Note: the PDK is modified. The flow below ran on ASAP7 with modified .lib files, in which the cells' delays, pin capacitances and power were randomly rescaled. The results are therefore not those of the original ASAP7. The other PDK files (.lef, .gds, wire RC) are unchanged.

File: src/rtl/frame_lane_ctrl.sv
// Frame-level control and lane compositor: frame tick/counter, pause, per-frame
// button accumulator, and a registered lane-to-RGB output stage with aligned syncs.
module frame_lane_ctrl #(
    parameter int NUM_LANES  = 4,
    parameter int LANE_W     = 8,
    parameter int LANE_PX    = 160,
    parameter int ACC_W      = 4,
    parameter int SAT_MODE   = 0,
    parameter int TIME_SHIFT = 5
) (
    input  logic                        clk,
    input  logic                        rst,
    input  logic                        hsync_in,
    input  logic                        vsync_in,
    input  logic                        visible_in,
    input  logic [9:0]                  px_x,
    input  logic                        btn_up,
    input  logic                        btn_down,
    input  logic                        btn_left,
    input  logic                        btn_right,
    input  logic                        btn_pause,
    input  logic [NUM_LANES*LANE_W-1:0] lane_data,
    output logic                        frame_tick,
    output logic [31:0]                 frame_cnt,
    output logic [7:0]                  anim_time,
    output logic [ACC_W-1:0]            btn_accum,
    output logic                        paused,
    output logic [3:0]                  vga_r,
    output logic [3:0]                  vga_g,
    output logic [3:0]                  vga_b,
    output logic                        hsync_out,
    output logic                        vsync_out
);

    localparam int AW = ACC_W + 4;
    localparam logic signed [AW-1:0] ACC_MAX = AW'((1 << ACC_W) - 1);

    // button bit order: 0 up, 1 down, 2 right, 3 left, 4 pause
    logic [4:0] btn_raw;
    logic [4:0] btn_meta;
    logic [4:0] btn_sync;
    logic       pause_prev;
    logic       vsync_prev;
    logic       vsync_armed;
    logic       paused_next;

    logic signed [AW-1:0] delta;
    logic signed [AW-1:0] acc_sum;
    logic [ACC_W-1:0]     accum_next;

    logic [31:0] px_ext;
    logic [7:0]  lane_byte;

    assign btn_raw   = {btn_pause, btn_left, btn_right, btn_down, btn_up};
    assign anim_time = frame_cnt[TIME_SHIFT+7:TIME_SHIFT];
    assign px_ext    = {22'd0, px_x};

    // A pause press landing on a tick already decides whether that tick counts.
    always_comb begin
        paused_next = paused ^ (btn_sync[4] & ~pause_prev);
    end

    always_comb begin
        delta = '0;
        if (btn_sync[0]) delta = delta + AW'(1);
        if (btn_sync[1]) delta = delta - AW'(1);
        if (btn_sync[2]) delta = delta + AW'(4);
        if (btn_sync[3]) delta = delta - AW'(4);
        acc_sum    = $signed({4'b0000, btn_accum}) + delta;
        accum_next = acc_sum[ACC_W-1:0];
        if (SAT_MODE != 0) begin
            if (acc_sum < 0)
                accum_next = '0;
            else if (acc_sum > ACC_MAX)
                accum_next = '1;
        end
    end

    // Comparator chain: the last lane boundary passed wins, so columns past the
    // final lane stay on the last lane.
    always_comb begin
        lane_byte = lane_data[LANE_W-8 +: 8];
        for (int k = 1; k < NUM_LANES; k++) begin
            if (px_ext >= $unsigned(k * LANE_PX))
                lane_byte = lane_data[k*LANE_W + LANE_W - 8 +: 8];
        end
    end

    always_ff @(posedge clk or posedge rst) begin
        if (rst) begin
            btn_meta    <= '0;
            btn_sync    <= '0;
            pause_prev  <= 1'b0;
            vsync_prev  <= 1'b0;
            vsync_armed <= 1'b0;
            frame_tick  <= 1'b0;
            frame_cnt   <= '0;
            btn_accum   <= '0;
            paused      <= 1'b0;
            vga_r       <= '0;
            vga_g       <= '0;
            vga_b       <= '0;
            hsync_out   <= 1'b0;
            vsync_out   <= 1'b0;
        end else begin
            btn_meta   <= btn_raw;
            btn_sync   <= btn_meta;
            pause_prev <= btn_sync[4];
            vsync_prev <= vsync_in;
            // vsync must be seen low after reset before an edge can count
            if (!vsync_in)
                vsync_armed <= 1'b1;
            frame_tick <= vsync_in & ~vsync_prev & vsync_armed;
            paused     <= paused_next;
            if (frame_tick) begin
                if (!paused_next)
                    frame_cnt <= frame_cnt + 32'd1;
                btn_accum <= accum_next;
            end
            if (visible_in) begin
                vga_g <= lane_byte[7:4];
                vga_r <= lane_byte[5:2];
                vga_b <= lane_byte[3:0];
            end else begin
                vga_g <= '0;
                vga_r <= '0;
                vga_b <= '0;
            end
            hsync_out <= hsync_in;
            vsync_out <= vsync_in;
        end
    end

endmodule

File: config.mk
export PLATFORM = asap7
export DESIGN_NAME = frame_lane_ctrl
export DESIGN_NICKNAME = d
export VERILOG_FILES = /design/src/rtl/frame_lane_ctrl.sv
export SDC_FILE = /design/constraint.sdc
export NUM_CORES = 1
export LEC_CHECK = 0
export BC_NLDM_LIB_FILES = /design/modified/asap7sc7p5t_AO_RVT_FF_nldm_211120.lib /design/modified/asap7sc7p5t_INVBUF_RVT_FF_nldm_220122.lib /design/modified/asap7sc7p5t_OA_RVT_FF_nldm_211120.lib /design/modified/asap7sc7p5t_SIMPLE_RVT_FF_nldm_211120.lib /design/modified/asap7sc7p5t_SEQ_RVT_FF_nldm_220123.lib
export BUFFER_PORTS_ARGS = -buffer_cell BUFx4_ASAP7_75t_R
export CAP_MARGIN = 20
export CELL_PAD_IN_SITES_DETAIL_PLACEMENT = 1
export CELL_PAD_IN_SITES_GLOBAL_PLACEMENT = 1
export CORE_MARGIN = 1.5
export CORE_UTILIZATION = 41
export CORNER = BC
export CTS_CLUSTER_DIAMETER = 8
export CTS_CLUSTER_SIZE = 16
export DETAILED_ROUTE_END_ITERATION = 6
export GPL_ROUTABILITY_DRIVEN = 0
export PLACE_DENSITY_LB_ADDON = 0.1
export REMOVE_ABC_BUFFERS = 1
export SLEW_MARGIN = 15
export SYNTH_ARGS = -nofsm -noshare
export SYNTH_HDL_FRONTEND = slang
export SYNTH_SLANG_ARGS = --single-unit
export TNS_END_PERCENT = 1
File: constraint.sdc
# times in ps, capacitances in fF
create_clock -name clk -period 415 [get_ports clk]
set_input_delay 83 -clock clk [delete_from_list [all_inputs] [get_ports clk]]
set_output_delay 83 -clock clk [all_outputs]
set_load 3 [all_outputs]
File: asap7_excerpts/config.mk
# Excerpt of asap7/config.mk
# The design's config.mk overrides what is set with ?=.
export DONT_USE_CELLS          = *x1p*_ASAP7* *xp*_ASAP7*
export DONT_USE_CELLS          += SDF* ICG*
export PLACE_DENSITY ?= 0.60
export MIN_ROUTING_LAYER       ?= M2
export MIN_CLK_ROUTING_LAYER   ?= M4
export MAX_ROUTING_LAYER       ?= M7
File: asap7_excerpts/tech.lef
# Excerpt of asap7/lef/asap7_tech_1x_201209.lef
LAYER M1
  TYPE ROUTING ;
  DIRECTION VERTICAL ;
  PITCH 0.036 ;
  WIDTH 0.018 ;
END M1
LAYER M2
  TYPE ROUTING ;
  DIRECTION HORIZONTAL ;
  WIDTH 0.018 ;
  PITCH 0.045 0.036 ;
END M2
LAYER M3
  TYPE ROUTING ;
  DIRECTION VERTICAL ;
  PITCH 0.036 ;
  WIDTH 0.018 ;
END M3
LAYER M4
  TYPE ROUTING ;
  DIRECTION HORIZONTAL ;
  PITCH 0.048 ;
  WIDTH 0.024 ;
END M4
LAYER M5
  TYPE ROUTING ;
  DIRECTION VERTICAL ;
  PITCH 0.048 ;
  WIDTH 0.024 ;
END M5
LAYER M6
  TYPE ROUTING ;
  DIRECTION HORIZONTAL ;
  PITCH 0.064 ;
  WIDTH 0.032 ;
END M6
LAYER M7
  TYPE ROUTING ;
  DIRECTION VERTICAL ;
  PITCH 0.064 ;
  WIDTH 0.032 ;
  TYPE ROUTING ;
  DIRECTION VERTICAL ;
END M7
# Excerpt of asap7/lef/asap7sc7p5t_28_R_1x_220121a.lef
SITE asap7sc7p5t
  CLASS CORE ;
  SIZE 0.054 BY 0.270 ;
END asap7sc7p5t
File: asap7_excerpts/setRC.tcl
# Excerpt of asap7/setRC.tcl
# Resistance in kohm and capacitance in fF, per um of wire. Final timing uses extracted values instead.
set_layer_rc -layer M2 -resistance 4.62311E-02 -capacitance 1.84542E-01
set_layer_rc -layer M3 -resistance 3.63251E-02 -capacitance 1.53955E-01
set_layer_rc -layer M4 -resistance 2.03083E-02 -capacitance 1.89434E-01
set_layer_rc -layer M5 -resistance 1.93005E-02 -capacitance 1.71593E-01
set_layer_rc -layer M6 -resistance 1.18619E-02 -capacitance 1.76146E-01
set_layer_rc -layer M7 -resistance 1.25311E-02 -capacitance 1.47030E-01
set_wire_rc -signal -resistance 3.23151E-02 -capacitance 1.73323E-01
set_wire_rc -clock -resistance 5.13971E-02 -capacitance 1.44549E-01
File: asap7_excerpts/modified/cells.lib
/* Modified .lib (not the original ASAP7 values) */
/* Excerpt of the modified library that the flow read. It holds, for a selection of cell families,
   the type with the most total area after synthesis (run 1). It also covers part of the worst setup
   path after layout (run 1). Delay tables are given for some arcs of that path, cut to the rows and
   columns near its slews and loads. Further tables are examples, with their first few index points
   only. Units and nominal conditions, the same in each file, are given once. Other cells,
   attributes and tables are omitted. */
/* /design/modified/asap7sc7p5t_AO_RVT_FF_nldm_211120.lib (modified) */
library (asap7sc7p5t_AO_RVT_FF_nldm_211120) {
  delay_model : table_lookup;
  capacitive_load_unit (1,ff);
  leakage_power_unit : "1pW";
  time_unit : "1ps";
  voltage_unit : "1V";
  nom_voltage : 0.77;
  lu_table_template (delay_template_7x7_x1) {
    variable_1 : input_net_transition;
    variable_2 : total_output_net_capacitance;
  }
  cell (AO21x1_ASAP7_75t_R) {
    area : 0.08748;
    leakage_power () {
      value : 46.7486;
    }
    pin (Y) {
      direction : output;
      function : "(A1 * A2) + (B)";
      max_capacitance : 46.08;
      timing () {
        related_pin : "A1";
        timing_sense : positive_unate;
        timing_type : combinational;
        cell_rise (delay_template_7x7_x1) {
          index_1 ("5, 10, 20");
          index_2 ("0.72, 1.44");
          values ( \
            "16.9816, 20.1143", \
            "18.1907, 21.3286", \
            "20.1927, 23.388" \
          );
        }
      }
    }
    pin (A1) {
      direction : input;
      capacitance : 0.582808;
    }
    pin (A2) {
      direction : input;
      capacitance : 0.596123;
    }
    pin (B) {
      direction : input;
      capacitance : 0.596395;
    }
  }
}
/* /design/modified/asap7sc7p5t_INVBUF_RVT_FF_nldm_220122.lib (modified) */
library (asap7sc7p5t_INVBUF_RVT_FF_nldm_211120) {
  lu_table_template (delay_template_7x7_x1) {
    variable_1 : input_net_transition;
    variable_2 : total_output_net_capacitance;
  }
  power_lut_template (power_template_7x7_x1) {
    variable_1 : input_transition_time;
    variable_2 : total_output_net_capacitance;
  }
  cell (BUFx2_ASAP7_75t_R) {
    area : 0.0729;
    leakage_power () {
      value : 54.7965;
    }
    pin (Y) {
      direction : output;
      function : "A";
      max_capacitance : 92.16;
    }
    pin (A) {
      direction : input;
      capacitance : 0.530879;
    }
  }
  cell (BUFx4_ASAP7_75t_R) {
    area : 0.10206;
    pin (Y) {
      direction : output;
      function : "A";
      max_capacitance : 184.32;
      timing () {
        related_pin : "A";
        timing_sense : positive_unate;
        timing_type : combinational;
        cell_rise (delay_template_7x7_x1) {
          index_1 ("40, 80, 160");
          index_2 ("2.88, 5.76, 11.52");
          values ( \
            "51.1305, 56.0758, 64.4037", \
            "63.9866, 69.2081, 77.7669", \
            "80.2678, 85.9946, 94.9953" \
          );
        }
      }
    }
    pin (A) {
      direction : input;
      capacitance : 0.535409;
    }
  }
  cell (INVx1_ASAP7_75t_R) {
    area : 0.04374;
    leakage_power () {
      value : 23.1575;
    }
    pin (Y) {
      direction : output;
      function : "!A";
      max_capacitance : 46.08;
      timing () {
        related_pin : "A";
        timing_sense : negative_unate;
        timing_type : combinational;
        cell_rise (delay_template_7x7_x1) {
          index_1 ("20, 40, 80, 160");
          index_2 ("2.88, 5.76, 11.52");
          values ( \
            "26.6833, 39.3053, 64.2614", \
            "35.5916, 50.8103, 76.162", \
            "47.9093, 68.3975, 99.0912", \
            "64.8374, 92.7933, 133.791" \
          );
        }
      }
      internal_power () {
        related_pin : "A";
        rise_power (power_template_7x7_x1) {
          index_1 ("5, 10, 20");
          index_2 ("0.72, 1.44, 2.88");
          values ( \
            "0.195142, 0.200979, 0.205768", \
            "0.187889, 0.191401, 0.194956", \
            "0.190422, 0.191795, 0.19294" \
          );
        }
      }
    }
    pin (A) {
      direction : input;
      capacitance : 0.799948;
    }
  }
}
/* /design/modified/asap7sc7p5t_OA_RVT_FF_nldm_211120.lib (modified) */
library (asap7sc7p5t_OA_RVT_FF_nldm_211120) {
  lu_table_template (delay_template_7x7_x1) {
    variable_1 : input_net_transition;
    variable_2 : total_output_net_capacitance;
  }
  cell (OA22x2_ASAP7_75t_R) {
    area : 0.1458;
    leakage_power () {
      value : 122.137;
    }
    pin (Y) {
      direction : output;
      function : "(A1 * B1) + (A1 * B2) + (A2 * B1) + (A2 * B2)";
      max_capacitance : 92.16;
      timing () {
        related_pin : "A1";
        timing_sense : positive_unate;
        timing_type : combinational;
        cell_rise (delay_template_7x7_x1) {
          index_1 ("5, 10, 20");
          index_2 ("1.44, 2.88");
          values ( \
            "23.3092, 26.8266", \
            "25.1623, 28.7189", \
            "29.4092, 32.9219" \
          );
        }
      }
    }
    pin (A1) {
      direction : input;
      capacitance : 0.580273;
    }
    pin (A2) {
      direction : input;
      capacitance : 0.617111;
    }
    pin (B1) {
      direction : input;
      capacitance : 0.535043;
    }
    pin (B2) {
      direction : input;
      capacitance : 0.587296;
    }
  }
}
/* /design/modified/asap7sc7p5t_SIMPLE_RVT_FF_nldm_211120.lib (modified) */
library (asap7sc7p5t_SIMPLE_RVT_FF_nldm_250407) {
  lu_table_template (delay_template_7x7) {
    variable_1 : input_net_transition;
    variable_2 : total_output_net_capacitance;
  }
  power_lut_template (power_template_7x7) {
    variable_1 : input_transition_time;
    variable_2 : total_output_net_capacitance;
  }
  cell (AND2x2_ASAP7_75t_R) {
    area : 0.08748;
    cell_leakage_power : 89.5617;
    leakage_power () {
      value : 89.5617;
    }
    pin (Y) {
      direction : output;
      function : "(A * B)";
      max_capacitance : 92.16;
      timing () {
        related_pin : "A";
        timing_sense : positive_unate;
        timing_type : combinational;
        cell_rise (delay_template_7x7) {
          index_1 ("5, 10, 20");
          index_2 ("1.44, 2.88");
          values ( \
            "28.44, 33.3098", \
            "30.3383, 35.2034", \
            "33.7261, 38.6171" \
          );
        }
      }
    }
    pin (A) {
      direction : input;
      capacitance : 0.695598;
    }
    pin (B) {
      direction : input;
      capacitance : 0.709724;
    }
  }
  cell (FAx1_ASAP7_75t_R) {
    area : 0.20412;
    cell_leakage_power : 129.433;
    leakage_power () {
      value : 129.433;
    }
    pin (CON) {
      direction : output;
      function : "(!A * !B) + (!A * !CI) + (!B * !CI)";
      max_capacitance : 46.08;
      timing () {
        related_pin : "A";
        timing_sense : negative_unate;
        timing_type : combinational;
        cell_rise (delay_template_7x7) {
          index_1 ("5, 10");
          index_2 ("0.72, 1.44");
          values ( \
            "22.4738, 28.5216", \
            "24.6406, 30.7088" \
          );
        }
      }
    }
    pin (SN) {
      direction : output;
      function : "(A * B * !CI) + (A * !B * CI) + (!A * B * CI) + (!A * !B * !CI)";
      max_capacitance : 46.08;
    }
    pin (A) {
      direction : input;
      capacitance : 2.24761;
    }
    pin (B) {
      direction : input;
      capacitance : 2.46618;
    }
    pin (CI) {
      direction : input;
      capacitance : 1.81642;
    }
  }
  cell (NAND2x1_ASAP7_75t_R) {
    area : 0.08748;
    cell_leakage_power : 45.2741;
    leakage_power () {
      value : 45.2741;
    }
    pin (Y) {
      direction : output;
      function : "(!A) + (!B)";
      max_capacitance : 46.08;
      timing () {
        related_pin : "A";
        timing_sense : negative_unate;
        timing_type : combinational;
        cell_rise (delay_template_7x7) {
          index_1 ("5, 10, 20");
          index_2 ("0.72, 1.44");
          values ( \
            "8.45288, 10.6353", \
            "10.2394, 12.4349", \
            "13.4008, 16.0131" \
          );
        }
      }
    }
    pin (A) {
      direction : input;
      capacitance : 1.11135;
    }
    pin (B) {
      direction : input;
      capacitance : 1.11297;
    }
  }
  cell (NOR2x1_ASAP7_75t_R) {
    area : 0.08748;
    cell_leakage_power : 27.9825;
    leakage_power () {
      value : 27.9825;
    }
    pin (Y) {
      direction : output;
      function : "(!A * !B)";
      max_capacitance : 46.08;
      timing () {
        related_pin : "A";
        timing_sense : negative_unate;
        timing_type : combinational;
        cell_rise (delay_template_7x7) {
          index_1 ("5, 10");
          index_2 ("0.72, 1.44, 2.88");
          values ( \
            "13.6602, 17.4634, 24.9021", \
            "16.1139, 20.0385, 27.5143" \
          );
        }
      }
    }
    pin (A) {
      direction : input;
      capacitance : 1.02407;
    }
    pin (B) {
      direction : input;
      capacitance : 1.03794;
    }
  }
  cell (OR4x1_ASAP7_75t_R) {
    area : 0.10206;
    cell_leakage_power : 41.657;
    leakage_power () {
      value : 41.657;
    }
    pin (Y) {
      direction : output;
      function : "(A) + (B) + (C) + (D)";
      max_capacitance : 46.08;
      timing () {
        related_pin : "A";
        timing_sense : positive_unate;
        timing_type : combinational;
        cell_rise (delay_template_7x7) {
          index_1 ("5, 10, 20");
          index_2 ("0.72, 1.44, 2.88");
          values ( \
            "11.4788, 13.8488, 18.2937", \
            "13.1189, 15.4918, 19.9497", \
            "15.3797, 17.8, 22.2958" \
          );
        }
      }
    }
    pin (A) {
      direction : input;
      capacitance : 0.696346;
    }
    pin (B) {
      direction : input;
      capacitance : 0.650464;
    }
    pin (C) {
      direction : input;
      capacitance : 0.649074;
    }
    pin (D) {
      direction : input;
      capacitance : 0.66827;
    }
  }
  cell (TIEHIx1_ASAP7_75t_R) {
    area : 0.04374;
    cell_leakage_power : 0.458368;
    leakage_power () {
      value : 0.458368;
    }
    pin (H) {
      direction : output;
      function : "1";
    }
  }
  cell (XNOR2x2_ASAP7_75t_R) {
    area : 0.16038;
    cell_leakage_power : 125.036;
    leakage_power () {
      value : 125.036;
    }
    pin (Y) {
      direction : output;
      function : "(A * B) + (!A * !B)";
      max_capacitance : 92.16;
      timing () {
        related_pin : "A";
        timing_sense : non_unate;
        timing_type : combinational;
        cell_rise (delay_template_7x7) {
          index_1 ("5, 10");
          index_2 ("1.44, 2.88");
          values ( \
            "23.4309, 25.9931", \
            "24.7365, 27.3048" \
          );
        }
      }
      internal_power () {
        related_pin : "B";
        rise_power (power_template_7x7) {
          index_1 ("5, 10, 20");
          index_2 ("1.44, 2.88");
          values ( \
            "1.7297, 1.757", \
            "1.71318, 1.73884", \
            "1.70316, 1.72934" \
          );
        }
      }
    }
    pin (A) {
      direction : input;
      capacitance : 1.17964;
    }
    pin (B) {
      direction : input;
      capacitance : 1.10563;
    }
  }
}
/* /design/modified/asap7sc7p5t_SEQ_RVT_FF_nldm_220123.lib (modified) */
library (asap7sc7p5t_SEQ_RVT_FF_nldm_220123) {
  lu_table_template (delay_template_7x7) {
    variable_1 : input_net_transition;
    variable_2 : total_output_net_capacitance;
  }
  power_lut_template (passive_power_template_7x1) {
    variable_1 : input_transition_time;
  }
  cell (DFFASRHQNx1_ASAP7_75t_R) {
    area : 0.37908;
    leakage_power () {
      value : 137.283;
    }
    pin (QN) {
      direction : output;
      function : "IQN";
      max_capacitance : 46.08;
      timing () {
        related_pin : "CLK";
        timing_sense : non_unate;
        timing_type : rising_edge;
        cell_fall (delay_template_7x7) {
          index_1 ("20, 40, 80, 160");
          index_2 ("5.76, 11.52, 23.04");
          values ( \
            "71.6614, 89.9898, 122.68", \
            "76.553, 94.8925, 127.623", \
            "83.0517, 101.411, 134.16", \
            "91.5403, 109.872, 142.604" \
          );
        }
      }
    }
    pin (CLK) {
      direction : input;
      capacitance : 0.56353;
      internal_power () {
        when : "(!D * !RESETN * !SETN * !QN)";
        rise_power (passive_power_template_7x1) {
          index_1 ("5, 10");
          values ( \
            "0.48168, 0.47471" \
          );
        }
      }
    }
    pin (D) {
      direction : input;
      capacitance : 0.69824;
    }
    pin (RESETN) {
      direction : input;
      capacitance : 0.899258;
    }
    pin (SETN) {
      direction : input;
      capacitance : 1.3042;
    }
    ff (IQN,IQNN) {
      clear : "!SETN";
      clocked_on : "CLK";
      next_state : "!D";
      preset : "!RESETN";
    }
  }
}
Results with the modified .lib:
### Word-level counts from Yosys, hierarchy flattened

Cells that the tools add are included.

| storage, ports and cells | value |
|---|---|
| register bits | 64 |
| logic and storage cells | 39 |
| input port bits | 52 |

| cells by class | value |
|---|---|
| reductions and logical operators | 1 |
| add/sub/neg operators | 5 |
| bitwise logic cells | 7 |
| muxes and demuxes | 10 |
| order comparisons | 3 |

Operator list:

| cell | count |
|---|---|
| 32-bit by 1-bit adder with 32-bit output, second input constant | 1 |
| 4-bit two-way mux | 6 |
| 8-bit two-way mux | 3 |
| 10-bit by 9-bit greater-or-equal comparator with 1-bit output, second input constant | 2 |
| 10-bit by 8-bit greater-or-equal comparator with 1-bit output, second input constant | 1 |
| 4-bit adder | 1 |
| 4-bit adder, second input constant | 1 |
| 4-bit subtractor, second input constant | 1 |
| 1-bit bitwise AND | 3 |
| 1-bit NOT | 3 |
| 2-bit AND reduction | 1 |
| 1-bit by 1-bit subtractor with 2-bit output, second input constant | 1 |
| 1-bit two-way mux | 1 |
| 1-bit bitwise XOR | 1 |

### Logic depth before layout (Yosys ltp)

Gate-level depths: netlist (run 1).

| logic depth | value |
|---|---|
| word-level depth | 8 |
| depth in mapped cells | 8 |
| mapped depth without buffers | 8 |

### Worst setup path before layout (run 1)

OpenSTA, ideal clock, no wires.

| timing | value |
|---|---|
| path type | flip-flop to flip-flop |
| start | reg btn_sync[0] |
| end | reg btn_accum[3] |
| data arrival time | 327.1 ps |
| path slack | 78.6 ps |
| data required time | 405.6 ps |
| buffers on the path | 0 |
| cell stages (with the launch flop) | 9 |
| path through | DFFASRHQNx1 > XNOR2x2 > OR2x2 > FAx1 > FAx1 > AND2x2 > OA211x2 > AOI211x1 > AOI21x1 |

| on the way | value |
|---|---|
| cells in the longest elaborated chain, start to end | 8 |

RTL lines:

| item | RTL line | source |
|---|---|---|
| start, declared | 41 | `logic [4:0] btn_sync;` |
| start signal, assigned | 107 | `btn_sync <= btn_meta;` |
| 1-bit two-way mux * | 65 | `if (btn_sync[0]) delta = delta + AW'(1);` |
| 1-bit by 1-bit subtractor with 2-bit output | 66 | `if (btn_sync[1]) delta = delta - AW'(1);` |
| 4-bit two-way mux * | 66 |  |
| 4-bit adder | 67 | `if (btn_sync[2]) delta = delta + AW'(4);` |
| 4-bit two-way mux * | 67 |  |
| 4-bit subtractor | 68 | `if (btn_sync[3]) delta = delta - AW'(4);` |
| 4-bit two-way mux * | 68 |  |
| 4-bit adder * | 69 | `acc_sum = $signed({4'b0000, btn_accum}) + delta;` |
| end signal, assigned | 118 | `btn_accum <= accum_next;` |
| end, declared | 26 | `output logic [ACC_W-1:0] btn_accum,` |

Mark *: on every way between the ends. The rest lies on a longest branch, timed or not.
A chain may end at the register's enable or synchronous reset.

### Final worst setup path (run 1)

| timing | value |
|---|---|
| start | reg frame_tick |
| end | out frame_tick |

RTL lines:

| item | RTL line | source |
|---|---|---|
| start, declared | 23 | `output logic frame_tick,` |
| start signal, assigned | 113 | `frame_tick <= vsync_in & ~vsync_prev & vsync_armed;` |

No word-level cell between the ends.

### The excerpt's cells in the synthesized netlist (run 1)

Instances and area:

| library cell | count | area (µm²) |
|---|---|---|
| DFFASRHQNx1 | 60 | 22.745 |
| XNOR2x2 | 25 | 4.010 |
| INVx1 | 59 | 2.581 |
| OR4x1 | 16 | 1.633 |
| AO21x1 | 15 | 1.312 |
| AND2x2 | 14 | 1.225 |
| BUFx2 | 16 | 1.166 |
| OA22x2 | 8 | 1.166 |
| NOR2x1 | 7 | 0.612 |
| NAND2x1 | 5 | 0.437 |
| FAx1 | 2 | 0.408 |
| TIEHIx1 | 1 | 0.044 |
| types not in the excerpt (16) | 58 | 6.998 |
| total | 286 | 44.338 |

### Slew, load and delay along the final worst setup path (run 1)

Extracted parasitics: loads include the wires, and delays are computed at the effective capacitance, not at the whole load.

| start of the path | value |
|---|---|
| path type | flip-flop to output port |
| launch clock arrival | 84.8 ps |

Arc by arc:

| library cell | pins | edge in and out | wire delay to the input (ps) | input slew (ps) | fanout | load capacitance (fF) | cell delay (ps) |
|---|---|---|---|---|---|---|---|
| DFFASRHQNx1 | CLK->QN | rise->fall | 0.0 | 40.8 | 7 | 7.15 | 80.9 |
| INVx1 | A->Y | fall->rise | 0.4 | 57.6 | 5 | 3.88 | 47.0 |
| BUFx4 | A->Y | rise->rise | 0.2 | 61.2 | 1 | 3.23 | 58.5 |

| end of the path | value |
|---|---|
| data arrival time | 272.1 ps |
| data required time | 332.0 ps |
| path slack | 59.9 ps |

Results with the modified .lib:
==> results.py, run 1 <==
metrics = {
    "layout": {
        "instances_no_fill": 531,
        "multiInputGateArea_um2": 17.5,
        "fin_nets": 505,
        "drive_gt1_frac": 0.429,
        "fill_cells": 751,
        "final_cell_area_um2": 60.5,
        "area_growth_pct": 36.4,
        "n_antenna_cell": 0,
        "register_area_um2": 22.7,
    },
    "die": {
        "start_util": 0.417,
        "pin_count": 112,
        "num_rows": 38,
        "core_um2": 106,
        "die_w_um": 13.4,
        "die_y_um": 13.4,
        "dieArea_um2": 180,
    },
    "setup_path": {
        "critPathRequiredTime_ps": 332,
        "critPathLaunchType": "flop",
        "cpPeakStageDelay_ps": 81,
        "cp_data_arrival_time_ps": 272,
        "worstSetupPathType": "flop to output port",
        "crit_path_end_kind": "output port",
        "cp_slowest_cell": "DFFASRHQNx1",
        "crit_chain": "INVx1 -> BUFx4",
        "cp_max_fo": 7,
    },
    "timing": {
        "fin_crit_sh": 0.856,
        "final.setup.tns_ps": 0,
        "slew_violations": 0,
        "slew_headroom": 0.475,
        "clock-skew-final_ps": 6.73,
        "fin_crit_ps": 355,
        "worst_pin_slew_ps": 168,
        "hold_viol_final": 0,
        "setup_viol": 0,
        "grt_setup_unrepaired": "no",
        "clock.fmax_ghz": 2.82,
    },
    "yosys": {
        "synth_cell_types": 28,
        "netlist_area_um2": 44.3,
        "ys_warn_count": 1,
        "syn_inst": 286,
        "yosys-top-cells-area": "DFFASRHQNx1, XNOR2x2, INVx1, OR4x1, AO21x1",
        "yosysTopAreaCellShare": 0.513,
        "async_reset_ff_frac": 1.00,
        "ys_ff_latch": 60,
        "yosysSeqAreaShare": 0.513,
        "avgSynthCellArea_um2": 0.155,
        "ys.flop_type": "DFFASRHQNx1",
        "synth.largest_area_cell": "DFFASRHQNx1",
    },
    "clocking": {
        "clkSinkCount": 60,
        "ctsResizeCount": 0,
        "clk_root_buffer_cell": "BUFx2",
        "ctsLongestPathBuffers": 2,
        "clk_pin_slew_ps": 41,
        "clk_latency_ps": 87,
        "postCtsHoldBufs": 0,
        "htree_levels": 3,
        "cts_tree": "built",
        "postCtsSetupBuffers": 0,
        "numCtsBuffers": 9,
    },
    "placement": {
        "placed_cell_area_um2": 58.7,
        "place_inst": 510,
        "io_buffers": 106,
        "dpl.hpwl_um": 750,
    },
    "detailed_routing": {
        "drt-m2-wl_um": 328,
        "drc_errors": 0,
        "m3_length_um": 421,
        "drt_wl_total_um": 924,
        "vias": 3047,
        "wire_per_inst_um": 1.74,
        "avgViaCountPerCell": 5.74,
        "wl_m4_um": 121,
        "first_pass_iters": 4,
        "top_layer": "M5",
        "postRouteAntennaNets": 0,
        "drt_iter0_markers": 118,
    },
    "grt": {
        "overflow": 0,
        "grt_max_degree": 61,
        "grt_use_total": 0.0658,
        "grt_pass1_vias": 3085,
        "grt_first_pass_wirelength_um": 1520,
    },
    "flow_run": {
        "drv_cap": 0,
    },
    "power_and_ir_drop": {
        "irDropWorstVdd_v": 0.00557,
        "pwr_density_cell_mw_per_mm2": 11200,
        "p_leak_nw": 21.9,
    },
    "run_status": {
        "status": "complete, no violations",
    },
    "min_path": {
        "hold_class": "primary input to flop",
    },
}
-- power breakdown --
| group | leakage [nW] | internal (mW) | switching (mW) | total (mW) |
|---|---|---|---|---|
| logic | 16.6 | 0.135 | 0.0802 | 0.215 |
| clock network | 0.646 | 0.0932 | 0.0816 | 0.175 |
| registers | 4.69 | 0.263 | 0.0226 | 0.286 |
-- registers in the layout, summed over array words and instances, names as in the netlist --
register and count:
btn_accum 4, btn_meta 5, btn_sync 5, frame_cnt 32, frame_tick 1, hsync_out 1
pause_prev 1, paused 1, vga_b 3, vga_g 4, vga_r 1, vsync_armed 1
vsync_prev 1
-- layout make-up --
type	instances	share of cell area
clock buffers	14	0.0222
clock inverters	1	0.000964
inverters	59	0.0429
multi-input cells	148	0.289
flip-flops and latches	60	0.376
well taps	76	0.0366
tie cells	60	0.0434
repair buffers	113	0.188
-- metal layers --
layer,vias up,track usage
M1,1174,-
M2,1633,0.129
M3,185,0.120
M4,55,0.0477
M5,0,0.0302
M6,0,0
M7,-,0
-- cell families (layout without fill, tap and decap cells) --
group,count (synthesis),after routing,synth area share
DFF,60,60,0.513
and+or+nand+nor,70,70,0.152
other,1,60,0.000987
buffers and inverters,77,187,0.0911
adders and majority gates,2,2,0.00921
AOI/OAI and AO/OA,42,42,0.109
xor gates and xnor gates,34,34,0.125
-- cells in the mapped netlist (all sizes together), types with 2 or more instances --
master     number
OR4            16
XNOR2          32
AND2           14
OR2             3
NOR2            7
AO21           15
OA22            8
FA              2
DFFASRHQN      60
OA211           9
OAI21           4
AND3            3
XOR2            2
BUF            18
OA21            3
INV            59
OR3            11
OR5             9
NAND2           5
-- through the flow --
stage / hold WS (ps) / util / power, mW / worst slack (ps)
2_1_floorplan: 41.2 / - / 0.427 / 78.6
3_3_place_gp: 41.5 / 0.551 / 0.506 / 64.5
3_5_place_dp: 42.1 / 0.551 / 0.509 / 61.7
4_1_cts: 0.0861 / 0.565 / 0.679 / 54.2
5_1_grt: 0.604 / 0.569 / 0.698 / 42.2
6_report: 10.0 / 0.569 / 0.676 / 59.9
-- final timing paths --
path,start,to,cells after the start,slack (ps)
worst max-delay path,frame_tick,frame_tick,2,60
worst min-delay path,vsync_in,vsync_prev,1,10
worst max register to register,btn_sync[0],btn_accum[3],8,71
worst min register to register,btn_meta[3],btn_sync[3],1,37
max in group asynchronous,rst,vga_b[1],3,305
min in group asynchronous,rst,vga_g[1],3,50
-- cell usage in the layout, fill, tap and decap left out, drive strengths merged --
master | Yosys | final
XNOR2 | 32 | 32
AO21 | 15 | 15
NAND2 | 5 | 5
AOI211 | 1 | 1
FA | 2 | 2
AND2 | 14 | 14
OA22 | 8 | 8
OA21 | 3 | 3
OR5 | 9 | 9
TIEHI | 1 | 60
AOI21 | 1 | 1
DFFASRHQN | 60 | 60
OA211 | 9 | 9
OAI21 | 4 | 4
BUF | 18 | 127
NOR2 | 7 | 7
OR2 | 3 | 3
AO211 | 1 | 1
XOR2 | 2 | 2
NOR3 | 1 | 1
AND3 | 3 | 3
AND4 | 1 | 1
OR4 | 16 | 16
OR3 | 11 | 11
INV | 59 | 60
-- critical path: cells and delay by family, from the launching register on --
family / cells / cell delay (ps)
buffers and inverters: 2 / 105
DFF: 1 / 81
Note: power is estimated with default switching activity, not from simulation.
==> run 2: changes to the inputs <==
Clock period 415 ps to 360 ps, I/O delays scaled along.
Results with the modified .lib:
==> results.py, run 2 (synthesis results as in run 1) <==
metrics = {
    "power_and_ir_drop": {
        "irDropWorstVdd_v": 0.00742,
        "total_power_mw": 0.788,
        "p_leak_nw": 22.2,
        "pwr_density_cell_mw_per_mm2": 12900,
    },
    "layout": {
        "multiInputGateArea_um2": 17.5,
        "final_cell_area_um2": 61.0,
        "largest_reg_flops": 32,
        "instances_no_fill": 537,
        "reg.largest.list": "frame_cnt: 32 flops, btn_meta: 5 flops, btn_sync: 5 flops",
        "fin_nets": 510,
        "fill_cells": 792,
        "final_common_cell": "BUFx4",
        "area_growth_pct": 37.6,
        "register_area_um2": 22.7,
        "top_register": "frame_cnt",
        "post-route-util": 0.573,
        "final_cell_mix": "BUFx4, DFFASRHQNx1, TIEHIx1",
        "drive_gt1_frac": 0.438,
        "n_antenna_cell": 0,
    },
    "setup_path": {
        "worstSetupStartpoint": "frame_tick",
        "reg2reg_from": "btn_sync[0]",
        "critPathRequiredTime_ps": 288,
        "reg2reg_depth": 8,
        "crit_path_end_kind": "output port",
        "r2r_setup_slack_ps": 32,
        "worstSetupPathType": "flop to output port",
        "cp.depth": 3,
        "critPathLaunchType": "flop",
        "cp_data_arrival_time_ps": 266,
        "critPathBufInv": 3,
        "r2r-end": "btn_accum[3]",
        "cpPeakStageDelay_ps": 63,
        "cp_top_family": "buffers and inverters",
        "cp_slowest_cell": "DFFASRHQNx1",
        "crit_chain": "BUFx3 -> INVx2 -> BUFx4",
        "cp_max_fo": 5,
    },
    "die": {
        "core_um2": 106,
        "die_y_um": 13.4,
        "die_w_um": 13.4,
        "pin_count": 112,
        "num_rows": 38,
        "start_util": 0.417,
        "dieArea_um2": 180,
    },
    "timing": {
        "hold_ws_ps": 15.6,
        "fin_crit_sh": 0.940,
        "clock-skew-final_ps": 6.50,
        "clock.fmax_ghz": 2.96,
        "fin_crit_ps": 338,
        "hold_viol_final": 0,
        "slew_headroom": 0.468,
        "fin_ws_ps": 21.7,
        "final.setup.tns_ps": 0,
        "slew_violations": 0,
        "worst_pin_slew_ps": 170,
        "grt_setup_unrepaired": "no",
        "setup_viol": 0,
    },
    "detailed_routing": {
        "drt_iter0_markers": 75,
        "drt_wl_total_um": 947,
        "drc_errors": 0,
        "vias": 3066,
        "avgViaCountPerCell": 5.71,
        "postRouteAntennaNets": 0,
        "first_pass_iters": 4,
        "wire_per_inst_um": 1.76,
    },
    "grt": {
        "top_usage_layer": "M2",
        "grt_use_m3": 0.123,
        "grt_use_m4": 0.0492,
        "overflow": 0,
        "use_m2": 0.133,
        "grt_pass1_vias": 3140,
        "grt_first_pass_wirelength_um": 1540,
        "grt_use_total": 0.0671,
        "grt_max_degree": 61,
    },
    "placement": {
        "place_inst": 514,
        "io_buffers": 106,
        "dpl.hpwl_um": 761,
        "placed_cell_area_um2": 59.0,
        "pre_cts_slack_ps": 35.2,
    },
    "clocking": {
        "clk_pin_slew_ps": 43,
        "ctsLongestPathBuffers": 2,
        "postCtsSetupBuffers": 0,
        "htree_levels": 3,
        "numCtsBuffers": 9,
        "clk_latency_ps": 87,
        "cts_tree": "built",
        "clkSinkCount": 60,
        "clk_root_buffer_cell": "BUFx2",
    },
    "flow_run": {
        "drv_cap": 0,
    },
    "run_status": {
        "status": "complete, no violations",
    },
    "min_path": {
        "min_from": "btn_left",
        "min_to": "btn_meta[3]",
        "holdPathStages": 2,
        "hold_class": "primary input to flop",
    },
}
run 2: how the worst max path moves through the flow:
stage / endpoint / slack, ps
after floorplan: btn_accum[3] / 24
after global placement: btn_accum[3] / 38
after detailed placement: btn_accum[3] / 35
after CTS: frame_tick / 1
after global routing: frame_tick / 6
final: frame_tick / 22
run 2: layout make-up:
cell class              count  area share
inverters                  59      0.0428
clock buffers              15      0.0230
well taps                  76      0.0363
tie cells                  60      0.0430
repair buffers            118       0.194
flip-flops and latches     60       0.373
clock inverters             1    0.000956
multi-input cells         148       0.287
run 2: power by group:
part,switching (mW),leakage [nW],internal [mW]
Sequential,0.0262,4.69,0.304
Clock,0.0938,0.660,0.112
Combinational,0.0935,16.8,0.159
Total,0.214,22.2,0.575
run 2: layer usage:
| metal | wire, µm | part of all wire |
|---|---|---|
| M5 | 54 | 0.057 |
| M7 | 0 | 0 |
| M4 | 121 | 0.13 |
| M3 | 431 | 0.46 |
| M6 | 0 | 0 |
| M2 | 338 | 0.36 |
run 2: what timing repair did:
action	4_1_cts	5_1_grt
setup endpoints to repair	0	1
hold endpoints to repair	8	0
hold buffers	7	0
resized for setup	0	1
